==> src/rtl/keypad_pkg.sv <==
// ============================================================================
// Module      : keypad_pkg
// Description : Shared types, default constants and helpers for the 4x4
//               keypad scanner: FSM state encoding, key code map, column
//               drive pattern and row priority encoder.
// Revision    : 1.0 - initial release
// ============================================================================
`default_nettype none

package keypad_pkg;

    localparam int unsigned C_SCAN_PERIOD_DEFAULT     = 1000;
    localparam int unsigned C_DEBOUNCE_CYCLES_DEFAULT = 50000;

    typedef enum logic [1:0] {
        SCAN     = 2'd0,
        DEBOUNCE = 2'd1,
        HELD     = 2'd2,
        RELEASE  = 2'd3
    } state_t;

    // Hex code printed on the key at (row, col).
    function automatic logic [3:0] keymap(input logic [1:0] row, input logic [1:0] col);
        logic [3:0] code;
        case ({row, col})
            4'h0: code = 4'h1;
            4'h1: code = 4'h2;
            4'h2: code = 4'h3;
            4'h3: code = 4'hA;
            4'h4: code = 4'h4;
            4'h5: code = 4'h5;
            4'h6: code = 4'h6;
            4'h7: code = 4'hB;
            4'h8: code = 4'h7;
            4'h9: code = 4'h8;
            4'hA: code = 4'h9;
            4'hB: code = 4'hC;
            4'hC: code = 4'hE;
            4'hD: code = 4'h0;
            4'hE: code = 4'hF;
            default: code = 4'hD;
        endcase
        return code;
    endfunction

    // Index of the lowest-numbered row reading low; only called when at least one is low.
    function automatic logic [1:0] lowest_low_row(input logic [3:0] rows_n);
        logic [1:0] idx;
        idx = 2'd3;
        for (int i = 3; i >= 0; i--) begin
            if (!rows_n[i]) begin
                idx = 2'(i);
            end
        end
        return idx;
    endfunction

    // Active-low one-hot drive pattern for a column index.
    function automatic logic [3:0] col_drive(input logic [1:0] col);
        return ~(4'b0001 << col);
    endfunction

endpackage

`default_nettype wire

==> src/rtl/keypad_scanner_sync2.sv <==
// ============================================================================
// Module      : sync2
// Description : Multi-bit two-flop synchronizer for slow, independently
//               changing asynchronous levels (keypad rows).
// Revision    : 1.0 - initial release
// ============================================================================
`default_nettype none

module sync2 #(
    parameter int unsigned WIDTH     = 4,
    parameter logic [WIDTH-1:0] RESET_VAL = '1
) (
    input  logic             clk,
    input  logic             rst,
    input  logic [WIDTH-1:0] i_d,
    output logic [WIDTH-1:0] o_q
);

    logic [WIDTH-1:0] r_meta;
    logic [WIDTH-1:0] r_sync;

    // Two back-to-back flops; reset to the idle (released) level so no false press is seen.
    always_ff @(posedge clk) begin
        if (rst) begin
            r_meta <= RESET_VAL;
            r_sync <= RESET_VAL;
        end else begin
            r_meta <= i_d;
            r_sync <= r_meta;
        end
    end

    assign o_q = r_sync;

endmodule

`default_nettype wire

==> src/rtl/keypad_scanner.sv <==
// ============================================================================
// Module      : keypad_scanner
// Description : 4x4 keypad matrix scanner. Drives one column at a time,
//               debounces press and release of the detected key, pulses
//               key_valid once per accepted press and keeps the two most
//               recent key codes as display digits.
// Revision    : 1.0 - initial release
// ============================================================================
`default_nettype none

module keypad_scanner
    import keypad_pkg::*;
#(
    parameter int unsigned SCAN_PERIOD     = C_SCAN_PERIOD_DEFAULT,
    parameter int unsigned DEBOUNCE_CYCLES = C_DEBOUNCE_CYCLES_DEFAULT
) (
    input  logic       clk,
    input  logic       reset,
    input  logic [3:0] rows_n,
    output logic [3:0] cols_n,
    output logic [3:0] key,
    output logic       key_valid,
    output logic [3:0] digit0,
    output logic [3:0] digit1
);

    localparam int unsigned C_CNT_MAX = (SCAN_PERIOD > DEBOUNCE_CYCLES) ? SCAN_PERIOD
                                                                         : DEBOUNCE_CYCLES;
    localparam int unsigned C_CW      = $clog2(C_CNT_MAX);
    localparam logic [C_CW-1:0] C_SCAN_LAST = C_CW'(SCAN_PERIOD - 1);
    localparam logic [C_CW-1:0] C_DB_LAST   = C_CW'(DEBOUNCE_CYCLES - 1);

    logic [3:0]      w_rs_n;
    logic [1:0]      w_col_next;
    logic            w_row_high;
    logic [3:0]      w_code;

    state_t          r_state;
    logic [C_CW-1:0] r_cnt;
    logic [1:0]      r_col;
    logic [1:0]      r_row;
    logic [3:0]      r_cols_n;
    logic [3:0]      r_key;
    logic            r_key_valid;
    logic [3:0]      r_digit0;
    logic [3:0]      r_digit1;

    sync2 #(
        .WIDTH     (4),
        .RESET_VAL (4'hF)
    ) u_row_sync (
        .clk (clk),
        .rst (reset),
        .i_d (rows_n),
        .o_q (w_rs_n)
    );

    assign w_col_next = r_col + 2'd1;
    assign w_row_high = w_rs_n[r_row];
    assign w_code     = keymap(r_row, r_col);

    // Scan / debounce / hold / release FSM with its shared counter, column ring and digit shift.
    always_ff @(posedge clk) begin
        if (reset) begin
            r_state     <= SCAN;
            r_cnt       <= '0;
            r_col       <= 2'd0;
            r_row       <= 2'd0;
            r_cols_n    <= 4'b1110;
            r_key       <= 4'h0;
            r_key_valid <= 1'b0;
            r_digit0    <= 4'h0;
            r_digit1    <= 4'h0;
        end else begin
            r_key_valid <= 1'b0;
            case (r_state)
                SCAN: begin
                    if (r_cnt == C_SCAN_LAST) begin
                        r_cnt <= '0;
                        if (w_rs_n == 4'hF) begin
                            r_col    <= w_col_next;
                            r_cols_n <= col_drive(w_col_next);
                        end else begin
                            // Column stays driven; r_col already names the pressed column.
                            r_row   <= lowest_low_row(w_rs_n);
                            r_state <= DEBOUNCE;
                        end
                    end else begin
                        r_cnt <= r_cnt + C_CW'(1);
                    end
                end
                DEBOUNCE: begin
                    if (w_row_high) begin
                        // Glitch or too-short press: give up on this column and move on.
                        r_state  <= SCAN;
                        r_cnt    <= '0;
                        r_col    <= w_col_next;
                        r_cols_n <= col_drive(w_col_next);
                    end else if (r_cnt == C_DB_LAST) begin
                        r_state     <= HELD;
                        r_cnt       <= '0;
                        r_key       <= w_code;
                        r_digit1    <= r_digit0;
                        r_digit0    <= w_code;
                        r_key_valid <= 1'b1;
                    end else begin
                        r_cnt <= r_cnt + C_CW'(1);
                    end
                end
                HELD: begin
                    if (w_row_high) begin
                        r_state <= RELEASE;
                        r_cnt   <= '0;
                    end
                end
                RELEASE: begin
                    if (!w_row_high) begin
                        // Release bounce: the high run must restart from zero.
                        r_cnt <= '0;
                    end else if (r_cnt == C_DB_LAST) begin
                        r_state  <= SCAN;
                        r_cnt    <= '0;
                        r_col    <= w_col_next;
                        r_cols_n <= col_drive(w_col_next);
                    end else begin
                        r_cnt <= r_cnt + C_CW'(1);
                    end
                end
                default: begin
                    r_state <= SCAN;
                    r_cnt   <= '0;
                end
            endcase
        end
    end

    assign cols_n    = r_cols_n;
    assign key       = r_key;
    assign key_valid = r_key_valid;
    assign digit0    = r_digit0;
    assign digit1    = r_digit1;

endmodule

`default_nettype wire
==> config.mk <==
export PLATFORM = asap7
export DESIGN_NAME = keypad_scanner
export DESIGN_NICKNAME = d
export VERILOG_FILES = /design/src/rtl/keypad_pkg.sv /design/src/rtl/keypad_scanner_sync2.sv /design/src/rtl/keypad_scanner.sv
export SDC_FILE = /design/constraint.sdc
export NUM_CORES = 1
export LEC_CHECK = 0
export BUFFER_PORTS_ARGS = -buffer_cell BUFx2_ASAP7_75t_R
export CAP_MARGIN = 20
export CORE_AREA = 1 1 11.5 11.7
export CORNER = TC
export CTS_CLUSTER_SIZE = 24
export DETAILED_ROUTE_END_ITERATION = 7
export DIE_AREA = 0 0 12.5 12.7
export GPL_TIMING_DRIVEN = 0
export PLACE_DENSITY = 0.48
export SKIP_LAST_GASP = 1
export SLEW_MARGIN = 25
export SYNTH_ARGS = -nofsm -noshare
export SYNTH_HDL_FRONTEND = slang
export SYNTH_SLANG_ARGS = --single-unit
==> constraint.sdc <==
# times in ps, capacitances in fF
create_clock -name clk -period 319 [get_ports clk]
set_input_delay 63.8 -clock clk [delete_from_list [all_inputs] [get_ports clk]]
set_output_delay 63.8 -clock clk [all_outputs]
set_load 1 [all_outputs]
# Word-level counts from Yosys, hierarchy flattened
# Memory sizes are Yosys's and may differ from the RTL's. A register that Yosys moved wholly into a read port is not among the register bits.
# Index checks and enable logic that the tools add are counted.
dict set report op_classes {
  addsub 2
  magnitude_cmp 1
  eq_ne 14
  shift 1
  muxes 32
  bitwise 4
  reduce_logical 7
}
# operator count
set op_table {}
lappend op_table {{two-way mux 16 bit} 5}
lappend op_table {{one-hot mux 16 bit (4 select lines)} 1}
lappend op_table {{two-way mux 2 bit} 14}
lappend op_table {{two-way mux 4 bit} 5}
lappend op_table {{adder 16 x 1 -> 16 bit (second input constant)} 1}
lappend op_table {{== test 16 x 10 -> 1 bit (second input constant)} 1}
lappend op_table {{== test 16 bit (second input constant)} 1}
lappend op_table {{inequality test 2 bit (second input constant)} 7}
lappend op_table {{one-hot mux 4 bit (3 select lines)} 1}
lappend op_table {{AND reduction 6 bit} 2}
lappend op_table {{one-hot mux 2 bit (4 select lines)} 1}
lappend op_table {{one-hot mux 2 bit (3 select lines)} 1}
lappend op_table {{AND reduction 3 bit} 2}
lappend op_table {{== test 2 bit (second input constant)} 2}
lappend op_table {{== test 4 bit (second input constant)} 1}
lappend op_table {{NOT 4 bit} 1}
lappend op_table {{<< shifter 1 x 2 -> 4 bit (first input constant)} 1}
lappend op_table {{less-than comparator 2 x 3 -> 1 bit (second input constant)} 1}
lappend op_table {{two-way mux 1 bit} 3}
lappend op_table {{inequality test 3 bit (second input constant)} 1}
lappend op_table {{NOT 1 bit} 3}
lappend op_table {{nonzero test 3 bit} 1}
lappend op_table {{OR reduction 3 bit} 1}
lappend op_table {{adder 2 x 1 -> 2 bit (second input constant)} 1}
lappend op_table {{other kinds (3)} 3}
dict set report totals {
  register_bits 39
  romBits 64
  inputBits 6
  output_inout_bits 17
  elab_cells 71
  memories 1
}
# memory words word_bits rd rd_clocked_by_memory_dff write_ports line
set mem_list {}
lappend mem_list {{(name not given)} 16 4 1 1 0 keypad_pkg.sv:25} ;# case ({row, col})

# Longest topological paths before layout
# Gate-level depths: netlist of run 1.
dict set report logic_depth {
  ltp_word 6
  ltp_mapped 9
}

# Modules after synthesis
# Synthesis of run 1 repeated with hierarchy kept, for this count alone.
dict set report unflattened {
  cells_unflattened 281
  area_unflattened_um2 37.004
}
# module n_inst cells_each area_each_um2 seq_area_each_um2
set modules_own_cells {}
lappend modules_own_cells {keypad_scanner 1 260 33.476 10.206}
lappend modules_own_cells {sync2 1 21 3.528 2.333}

# Worst setup path after synthesis of run 1
# No wires, ideal clock.
dict set report synth_path {
  path_type {register -> register}
  start {register r_cnt[3]}
  end {register r_cnt[9]}
  t_arrival_ps 283.5
  required_time_ps 304.6
  slack_ps 21.1
  path_stages_with_launch 7
  n_path_buf 0
  cell_sequence {DFFHQNx1 OR4x1 OR4x1 OR2x2 OR3x1 XOR2x2 AND2x4}
}
dict set report synth_between {
  elab_chain_cells 4
}
# item line
set synth_lines {}
lappend synth_lines {{start, declared} keypad_scanner.sv:39} ;# logic [C_CW-1:0] r_cnt;
lappend synth_lines {{start signal, assigned} keypad_scanner.sv:89} ;# r_cnt <= r_cnt + C_CW'(1);
lappend synth_lines {{start signal, assigned} keypad_scanner.sv:107} ;# r_cnt <= r_cnt + C_CW'(1);
lappend synth_lines {{start signal, assigned} keypad_scanner.sv:126} ;# r_cnt <= r_cnt + C_CW'(1);
lappend synth_lines {{adder 16 x 1 -> 16 bit / == test 16 bit (equally long branches)} --}
lappend synth_lines {{two-way mux 16 bit} {keypad_scanner.sv:99, keypad_scanner.sv:120}}
lappend synth_lines {{two-way mux 16 bit, on equally long branches} {keypad_scanner.sv:117, keypad_scanner.sv:93}}
lappend synth_lines {{one-hot mux 16 bit (4 select lines) (*)} keypad_scanner.sv:76} ;# case (r_state)
# Every way passes the cells marked *; elsewhere a longest branch is shown, timed or not.
# A chain may end at the register's enable or synchronous reset.

# Final worst setup path of run 1
dict set report layout_path {
  start {register r_row[1]}
  end {register r_cnt[11]}
}
dict set report layout_between {
  elab_chain_cells 4
}
# item line
set layout_lines {}
lappend layout_lines {{start, declared} keypad_scanner.sv:41} ;# logic [1:0] r_row;
lappend layout_lines {{start signal, assigned} keypad_scanner.sv:85} ;# r_row <= lowest_low_row(w_rs_n);
lappend layout_lines {{binary-select mux 1 bit (select 2 bit) (*)} keypad_scanner.sv:59} ;# assign w_row_high = w_rs_n[r_row];
lappend layout_lines {{two-way mux 1 bit (not written as such) (*)} keypad_scanner.sv:59}
lappend layout_lines {{two-way mux 16 bit, on equally long branches} {keypad_scanner.sv:117, keypad_scanner.sv:93}}
lappend layout_lines {{one-hot mux 16 bit (4 select lines)} keypad_scanner.sv:76}
# Every way passes the cells marked *; elsewhere a longest branch is shown, timed or not. The select of a mux whose other input is x is not followed.

==> results of run 1 <==
what timing repair did:
| item | in CTS | in global routing |
|---|---|---|
| pin swaps | 0 | 1 |
| hold buffers | 0 | 0 |
| cloned | 0 | 0 |
| setup endpoints to repair | 1 | 8 |
| resized for setup | 0 | 0 |
| setup buffers | 1 | 4 |
synth_stat cells, drive strengths merged (3+ instances only):
library cell / n
AND2: 10
AND3: 14
AND4: 7
AND5: 3
AO21: 9
AOI21: 5
BUF: 14
DFFHQN: 43
INV: 32
NAND2: 12
NOR2: 8
OA21: 7
OA211: 11
OAI21: 6
OAI22: 8
OR2: 9
OR3: 12
OR4: 10
XNOR2: 4
XOR2: 4
cell families (layout without fill, tap and decap cells):
group	Yosys count	after routing	share of synthesized area, %
simple gates	86	86	28.4
compound gates	52	52	19.6
buf+inv	46	81	9.09
flops	43	43	38.9
xor+xnor	8	8	3.98
worst register-to-register path, stage delays in order, from the launching register on:
cell and delay [ps]:
DFFHQNx1 59, BUFx6f 26, INVx5 14, AOI211x1 23, OR4x1 44, BUFx6f 23
OA21x2 20, AOI21x1 29, BUFx6f 34, AND3x4 28
worst max path at each step:
stage,cells past startpoint,startpoint,end
after floorplan,6,r_cnt[3],r_cnt[9]
after global placement,9,r_row[1],r_cnt[11]
after detailed placement,9,r_row[1],r_cnt[11]
after CTS,6,r_cnt[3],r_cnt[9]
after global routing,9,r_row[1],r_cnt[15]
final,9,r_row[1],r_cnt[11]
power by group:
| part | switching (uW) | internal [uW] | total (uW) |
|---|---|---|---|
| registers | 1.77 | 160 | 162 |
| logic | 8.16 | 8.06 | 16.2 |
| clock network | 53.4 | 36.1 | 89.4 |
per-stage QoR:
stage          setup TNS, ps  instance area (sq um)  setup WS, ps  total power, uW  hold slack, ps
5_1_grt                -4.18                   37.3         -1.68              276            18.6
6_report                   0                   37.3          10.5              267            25.1
2_1_floorplan              0                   32.2          21.1              181            45.7
3_3_place_gp               0                   36.1          4.40              184            46.0
4_1_cts                    0                   37.0         0.694              269            22.6
3_5_place_dp               0                   36.1          4.43              184            46.0
layout make-up:
class / instances / area (sq um) / share of cell area (%)
Inverter: 32 / 1.47 / 3.95
Tap cell: 78 / 2.27 / 6.10
Sequential cell: 43 / 12.5 / 33.6
Timing Repair Buffer: 27 / 2.04 / 5.47
Multi-Input combinational cell: 146 / 16.8 / 44.9
Clock inverter: 1 / 0.0729 / 0.195
Buffer: 14 / 1.46 / 3.91
Clock buffer: 7 / 0.685 / 1.84
sequential cells by signal, summed over array words and instances, names as in the netlist:
name               flops
r_row                  2
u_row_sync.r_meta      4
cols_n                 4
u_row_sync.o_q         4
digit0                 4
r_col                  2
r_cnt                 16
digit1                 4
key_valid              1
r_state                2
metal layers:
layer,part of all wire [%],wire (um),global-route usage (%),up-vias
M7,0,0,0,-
M3,47,240,8.12,44
M1,-,-,-,875
M6,0,0,0,0
M5,2.0,10,1.39,0
M4,5.9,30,1.82,11
M2,45,231,9.64,1080
==> flow_summary.toml, run 1 <==
[status]
status = "completed"

[route]
route.detailed.drc = 0
vias = 2010
postRouteAntennaNets = 0
wl_per_cell_um = 1.47
drtPass1Iterations = 4
drt-initial-drc-count = 27
routed_wl_um = 512
vias_per_cell = 5.78

[synth]
ys_ff_latch = 43
ys.flop_type = "DFFHQNx1"
syn_inst = 235
netlist.area_leader.share_pct = 38.9
yosysWarnings = 1
synth_cell_types = 36
synthTopCellsByArea = "DFFHQNx1 (39%), INVx1 (4.1%), OA211x2 (4.0%)"
synth.avg_cell_area_sq_um = 0.137
seq_area_frac_synth_pct = 38.9
async_flop_share_pct = 0
yosysTopAreaCell = "DFFHQNx1"
syn-cell-area_sq_um = 32.2
synthesis.nets = 241

[global_route]
grt_pass1_wl_um = 868
grt_pass1_vias = 1904
grt_max_degree = 14
track_usage_pct = 4.27
gr-total-overflow = 0

[setup_path]
r2r-end = "r_cnt[11]"
crit_buf_inv = 4
crit_top_cell = "BUFx6f"
worstPathRequired_ps = 365
cpLargestDelayFamily = "buffers and inverters"
rr_worst_depth = 9
cp_slowest_cell = "DFFHQNx1"
worstReg2RegStart = "r_row[1]"
criticalPathCategory = "reg2reg"
r2r_slack_ps = 11
max_stage_delay_ps = 59
crit_path_end_kind = "register"
startpoint_type = "register"
critPathMaxFanout = 10
path_cells = "BUFx6f > INVx5 > AOI211x1 > OR4x1 > BUFx6f > OA21x2 > AOI21x1 > BUFx6f > AND3x4"
worstPathArrival_ps = 355

[floorplanning]
die_area_sq_um = 159
die_w_um = 12.5
std_cell_rows = 39
core_area_sq_um = 110
die-height_um = 12.7
initial_core_util_pct = 29.4
ios = 23

[sta]
period_needed_ps = 308
max_freq_mhz = 3240
rsz0062_at_grt = "true"
timing_max_transition_violations_final = 0
skew_ps = 6.60
relSlewSlack_pct = 71.5
tightest_slew_ps = 91.2
hold_viol_final = 0
fin_crit_sh_pct = 96.7
finalSetupViolCount = 0

[pwr]
power_density_mw_per_mm2 = 7160
ir_drop_mv = 1.87
power_leakage_uw = 0.0368

[clocking]
clkTransAtPathRegs_ps = 37
clkLatencyLatePin_ps = 57
clock_sinks = 43
cts_root_buf = "BUFx2"
cts_tree = "done"
cts_made_buffers = 5
cts_buffer_depth = 2
h-tree-depth = 2

[flow_run]
maxCapViolCount = 0

[placement]
dp.cells = 335
gp_congestion = 0.520
port-buffer-count = 22
dp_hpwl_um = 390

[finish]
drive_above_1_share_pct = 39.6
n_antenna_cell = 0
nFillCells = 528
num-nets-final = 275
final_cell_mix = "DFFHQNx1 (43), BUFx2 (35), INVx1 (30)"
final_common_cell = "DFFHQNx1"
syn_to_final_growth_pct = 15.7
final_core_util_pct = 34.0
final_cells = 348

[min_path]
hp-class = "in2reg"
hold_end = "u_row_sync.r_meta[1]"
hold_start = "rows_n[1]"
worstHoldPathCells = 2
Power figures use the tool's default switching activity.
==> inputs of run 2 (changes only) <==
--- a/config.mk
+++ b/config.mk
@@ -9,11 +9,12 @@
 export CAP_MARGIN = 20
 export CORE_AREA = 1 1 11.5 11.7
 export CORNER = TC
+export CTS_CLUSTER_DIAMETER = 5
 export CTS_CLUSTER_SIZE = 24
 export DETAILED_ROUTE_END_ITERATION = 7
 export DIE_AREA = 0 0 12.5 12.7
 export GPL_TIMING_DRIVEN = 0
-export PLACE_DENSITY = 0.48
+export PLACE_DENSITY = 0.57
 export SKIP_LAST_GASP = 1
 export SLEW_MARGIN = 25
 export SYNTH_ARGS = -nofsm -noshare
==> flow_summary.toml, run 2 (synthesis gave the netlist of run 1 again) <==
[status]
status = "completed"

[global_route]
gr-total-overflow = 0
grt_pass1_vias = 1895
grt_pass1_wl_um = 845
grt_max_degree = 13
track_usage_pct = 4.00

[route]
wl_per_cell_um = 1.42
vias = 2076
routed_wl_um = 498
route.detailed.drc = 0
drtPass1Iterations = 4
drt-initial-drc-count = 59
vias_per_cell = 5.91
postRouteAntennaNets = 0

[clocking]
cts_root_buf = "BUFx2"
cts_tree = "done"
ctsHoldBuffers = 0
h-tree-depth = 2
clock_sinks = 43
clkTransAtPathRegs_ps = 41
clkLatencyLatePin_ps = 56
cts_made_buffers = 5
cts_buffer_depth = 2

[sta]
hold_viol_final = 0
skew_ps = 7.06
setup_slack_ps = 8.34
max_freq_mhz = 3220
rsz0062_at_grt = "true"
period_needed_ps = 311
fin_crit_sh_pct = 97.4
timing_max_transition_violations_final = 0
finalSetupViolCount = 0
relSlewSlack_pct = 71.9
tightest_slew_ps = 90.0
fin_setup_tns_ps = 0

[min_path]
hp-class = "in2reg"
worstHoldPathCells = 2

[floorplanning]
core_area_sq_um = 110
die_area_sq_um = 159
initial_core_util_pct = 29.4
die-height_um = 12.7
ios = 23
die_w_um = 12.5
std_cell_rows = 39

[pwr]
ir_drop_mv = 2.17
power_leakage_uw = 0.0371
power_density_mw_per_mm2 = 6920

[setup_path]
critPathMaxFanout = 5
crit_path_end_kind = "register"
rr_worst_depth = 7
criticalPathCategory = "reg2reg"
startpoint_type = "register"
worstPathArrival_ps = 364
worstPathRequired_ps = 372

[placement]
port-buffer-count = 22
dp.cells = 335
pre_cts_slack_ps = 6.88
gp_congestion = 0.501
dp_hpwl_um = 372

[finish]
num-nets-final = 278
nFillCells = 519
final_cells = 351
n_antenna_cell = 0
largest_reg_flops = 16
final_common_cell = "DFFHQNx1"
regMostFlops = "r_cnt"
final_cell_mix = "DFFHQNx1 (42), BUFx2 (36), INVx1 (30)"
drive_above_1_share_pct = 40.7
syn_to_final_growth_pct = 16.5

[flow_run]
maxCapViolCount = 0
run 2: changes by cell type in the layout (fill, tap and decap cells not counted):
cell      change
BUFx3         +2
DFFHQNx1      -1
DFFHQNx2      +1
INVx3         -1
BUFx10        -1
BUFx2         +1
BUFx6f        +1
BUFx4f        +1
run 2: per-stage QoR:
stage               total power, uW  util (%)  hold slack (ps)  area (sq um)
floorplan                       181         -             45.7          32.2
global placement                184      32.9             46.2          36.1
detailed placement              184      32.9             46.1          36.1
CTS                             259      33.5             25.0          36.8
global route                    267      34.2             22.3          37.6
finish                          260      34.2             25.9          37.6
run 2: power breakdown:
part | total [uW] | switching [uW] | internal, uW
registers | 162 | 1.99 | 160
clock network | 80.5 | 50.1 | 30.4
logic | 17.6 | 8.34 | 9.23
total | 260 | 60.4 | 200
run 2: final cells by class:
type                            instances  area, sq um  share of cell area [%]
Multi-Input combinational cell        146         16.8                    44.6
Sequential cell                        43         12.6                    33.4
Timing Repair Buffer                   30         2.36                    6.29
Tap cell                               78         2.27                    6.06
Inverter                               32         1.47                    3.92
Buffer                                 14         1.46                    3.88
Clock buffer                            8        0.671                    1.79
run 2: final timing paths:
path | startpoint | to | slack [ps]
worst max-delay path | r_cnt[10] | r_cnt[2] | 8
worst min-delay path | rows_n[2] | u_row_sync.r_meta[2] | 26
worst max register to register | r_cnt[10] | r_cnt[2] | 8
worst min register to register | u_row_sync.r_meta[0] | u_row_sync.o_q[0] | 45
run 2: layer usage:
layer | GRT usage (%) | vias up | routed length, um
M1 | - | 881 | -
M2 | 9.51 | 1122 | 217
M3 | 7.51 | 65 | 233
M4 | 1.44 | 8 | 37
M5 | 1.16 | 0 | 9
M6 | 0 | 0 | 0
M7 | 0 | - | 0
run 2: what timing repair did:
item | in CTS | in global routing
setup endpoints to repair | 0 | 8
resized for setup | 0 | 1
setup buffers | 0 | 8
endpoints found under the hold margin | 0 | 0
run 2: worst max-delay path, stage by stage, from the launching register on:
cell,delay [ps]
DFFHQNx1,73
AND4x1,36
AND4x2,43
AND5x2,46
OA21x2,26
AOI21x1,23
BUFx6f,26
OA211x2,34
==> inputs of run 3 (changes only) <==
--- a/config.mk
+++ b/config.mk
@@ -15,6 +15,7 @@
 export DIE_AREA = 0 0 12.5 12.7
 export GPL_TIMING_DRIVEN = 0
 export PLACE_DENSITY = 0.57
+export REMOVE_ABC_BUFFERS = 1
 export SKIP_LAST_GASP = 1
 export SLEW_MARGIN = 25
 export SYNTH_ARGS = -nofsm -noshare
==> flow_summary.toml, run 3 (synthesis gave the netlist of run 1 again) <==
[clocking]
cts_root_buf = "BUFx2"
cts_buffer_depth = 2
clkLatencyLatePin_ps = 54
clock_sinks = 43
ctsHoldBuffers = 0
clkTransAtPathRegs_ps = 37
cts_made_buffers = 5
h-tree-depth = 2
cts_tree = "done"

[finish]
regMostFlops = "r_cnt"
final_common_cell = "DFFHQNx1"
drive_above_1_share_pct = 38.4
final_cells = 336
final_cell_mix = "DFFHQNx1 (41), INVx1 (30), BUFx2 (29)"
num-nets-final = 263
syn_to_final_growth_pct = 12.2
nFillCells = 515
multi_input_area_sq_um = 16.8
largest_reg_flops = 16
fin_area_sq_um = 36.2
regArea_sq_um = 12.6
final_core_util_pct = 32.9
n_antenna_cell = 0

[sta]
relSlewSlack_pct = 70.1
finalSetupViolCount = 0
period_needed_ps = 307
skew_ps = 5.27
hold_viol_final = 0
fin_crit_sh_pct = 96.2
fin_setup_tns_ps = 0
max_freq_mhz = 3260
tightest_slew_ps = 95.8
timing_max_transition_violations_final = 0
rsz0062_at_grt = "false"

[setup_path]
path_cells = "OR4x1 > OR4x1 > OR2x2 > OR3x1 > XOR2x2 > AND2x4"
worstPathRequired_ps = 361
cp_slowest_cell = "DFFHQNx1"
max_stage_delay_ps = 66
crit_top_cell = "OR4x1"
startpoint_type = "register"
worstPathArrival_ps = 349
crit_path_end_kind = "register"
criticalPathCategory = "reg2reg"
cpLargestDelayFamily = "simple AND/OR/NAND/NOR gates"
crit_buf_inv = 0
critPathMaxFanout = 5

[route]
drtPass1Iterations = 2
vias = 1964
vias_per_cell = 5.85
routed_wl_um = 459
wl_per_cell_um = 1.37
route.detailed.drc = 0
postRouteAntennaNets = 0
drt-initial-drc-count = 46

[pwr]
power_density_mw_per_mm2 = 7220
ir_drop_mv = 2.59
power_leakage_uw = 0.0346

[floorplanning]
initial_core_util_pct = 29.4
std_cell_rows = 39
ios = 23
die_area_sq_um = 159
core_area_sq_um = 110
die-height_um = 12.7
die_w_um = 12.5

[global_route]
grt_max_degree = 16
grt_pass1_vias = 1845
grt_pass1_wl_um = 788
track_usage_pct = 3.71
gr-total-overflow = 0

[placement]
port-buffer-count = 22
postPlaceCellArea_sq_um = 34.7
dp_hpwl_um = 347
dp.cells = 321
gp_congestion = 0.518

[flow_run]
maxCapViolCount = 0

[status]
status = "completed"

[min_path]
hp-class = "in2reg"
-- run 3: cell types whose count changed in the layout (fill, tap and decap cells not counted), sizes merged --
cell and change:
BUF -15
-- run 3: routing by layer --
metal | vias up | GRT usage (%) | wire length [um]
M7 | - | 0 | 0
M1 | 851 | - | -
M4 | 7 | 1.80 | 36
M6 | 0 | 0 | 0
M3 | 71 | 6.71 | 208
M5 | 0 | 0.696 | 4
M2 | 1035 | 9.06 | 210
-- run 3: power breakdown --
group          switching, uW  internal [uW]  total (uW)
combinational           7.95           7.42        15.4
clock                   48.9           35.2        84.0
sequential              1.72            160         162
-- run 3: area by class of cell --
type	instances	share of cell area, %
well taps	78	6.29
clock buffers	8	1.98
multi-input cells	146	46.5
flip-flops and latches	43	34.8
repair buffers	29	6.45
inverters	32	4.07
-- run 3: through the flow --
step | setup WS, ps | power [uW] | hold slack [ps]
CTS | 0.245 | 263 | 25.8
finish | 12.2 | 261 | 27.5
global route | 2.09 | 269 | 21.7
detailed placement | -54.1 | 182 | 46.0
floorplan | -19.8 | 179 | 45.7
global placement | -53.3 | 182 | 46.4
-- run 3: path summary, 6_finish.rpt --
path / slack (ps) / cells past startpoint / from / endpoint
worst min-delay path: 27 / 2 / rows_n[3] / u_row_sync.r_meta[3]
worst min register to register: 45 / 1 / u_row_sync.r_meta[3] / u_row_sync.o_q[3]
worst max-delay path: 12 / 6 / r_cnt[1] / r_cnt[9]
worst max register to register: 12 / 6 / r_cnt[1] / r_cnt[9]
-- run 3: repair_timing --
action                                  in CTS  in global routing
pin swaps                                    1                  1
setup buffers                                5                  2
endpoints found under the hold margin        0                  0
resized for setup                            1                  3
endpoints found under the setup margin      16                 16
gates cloned                                 0                  0
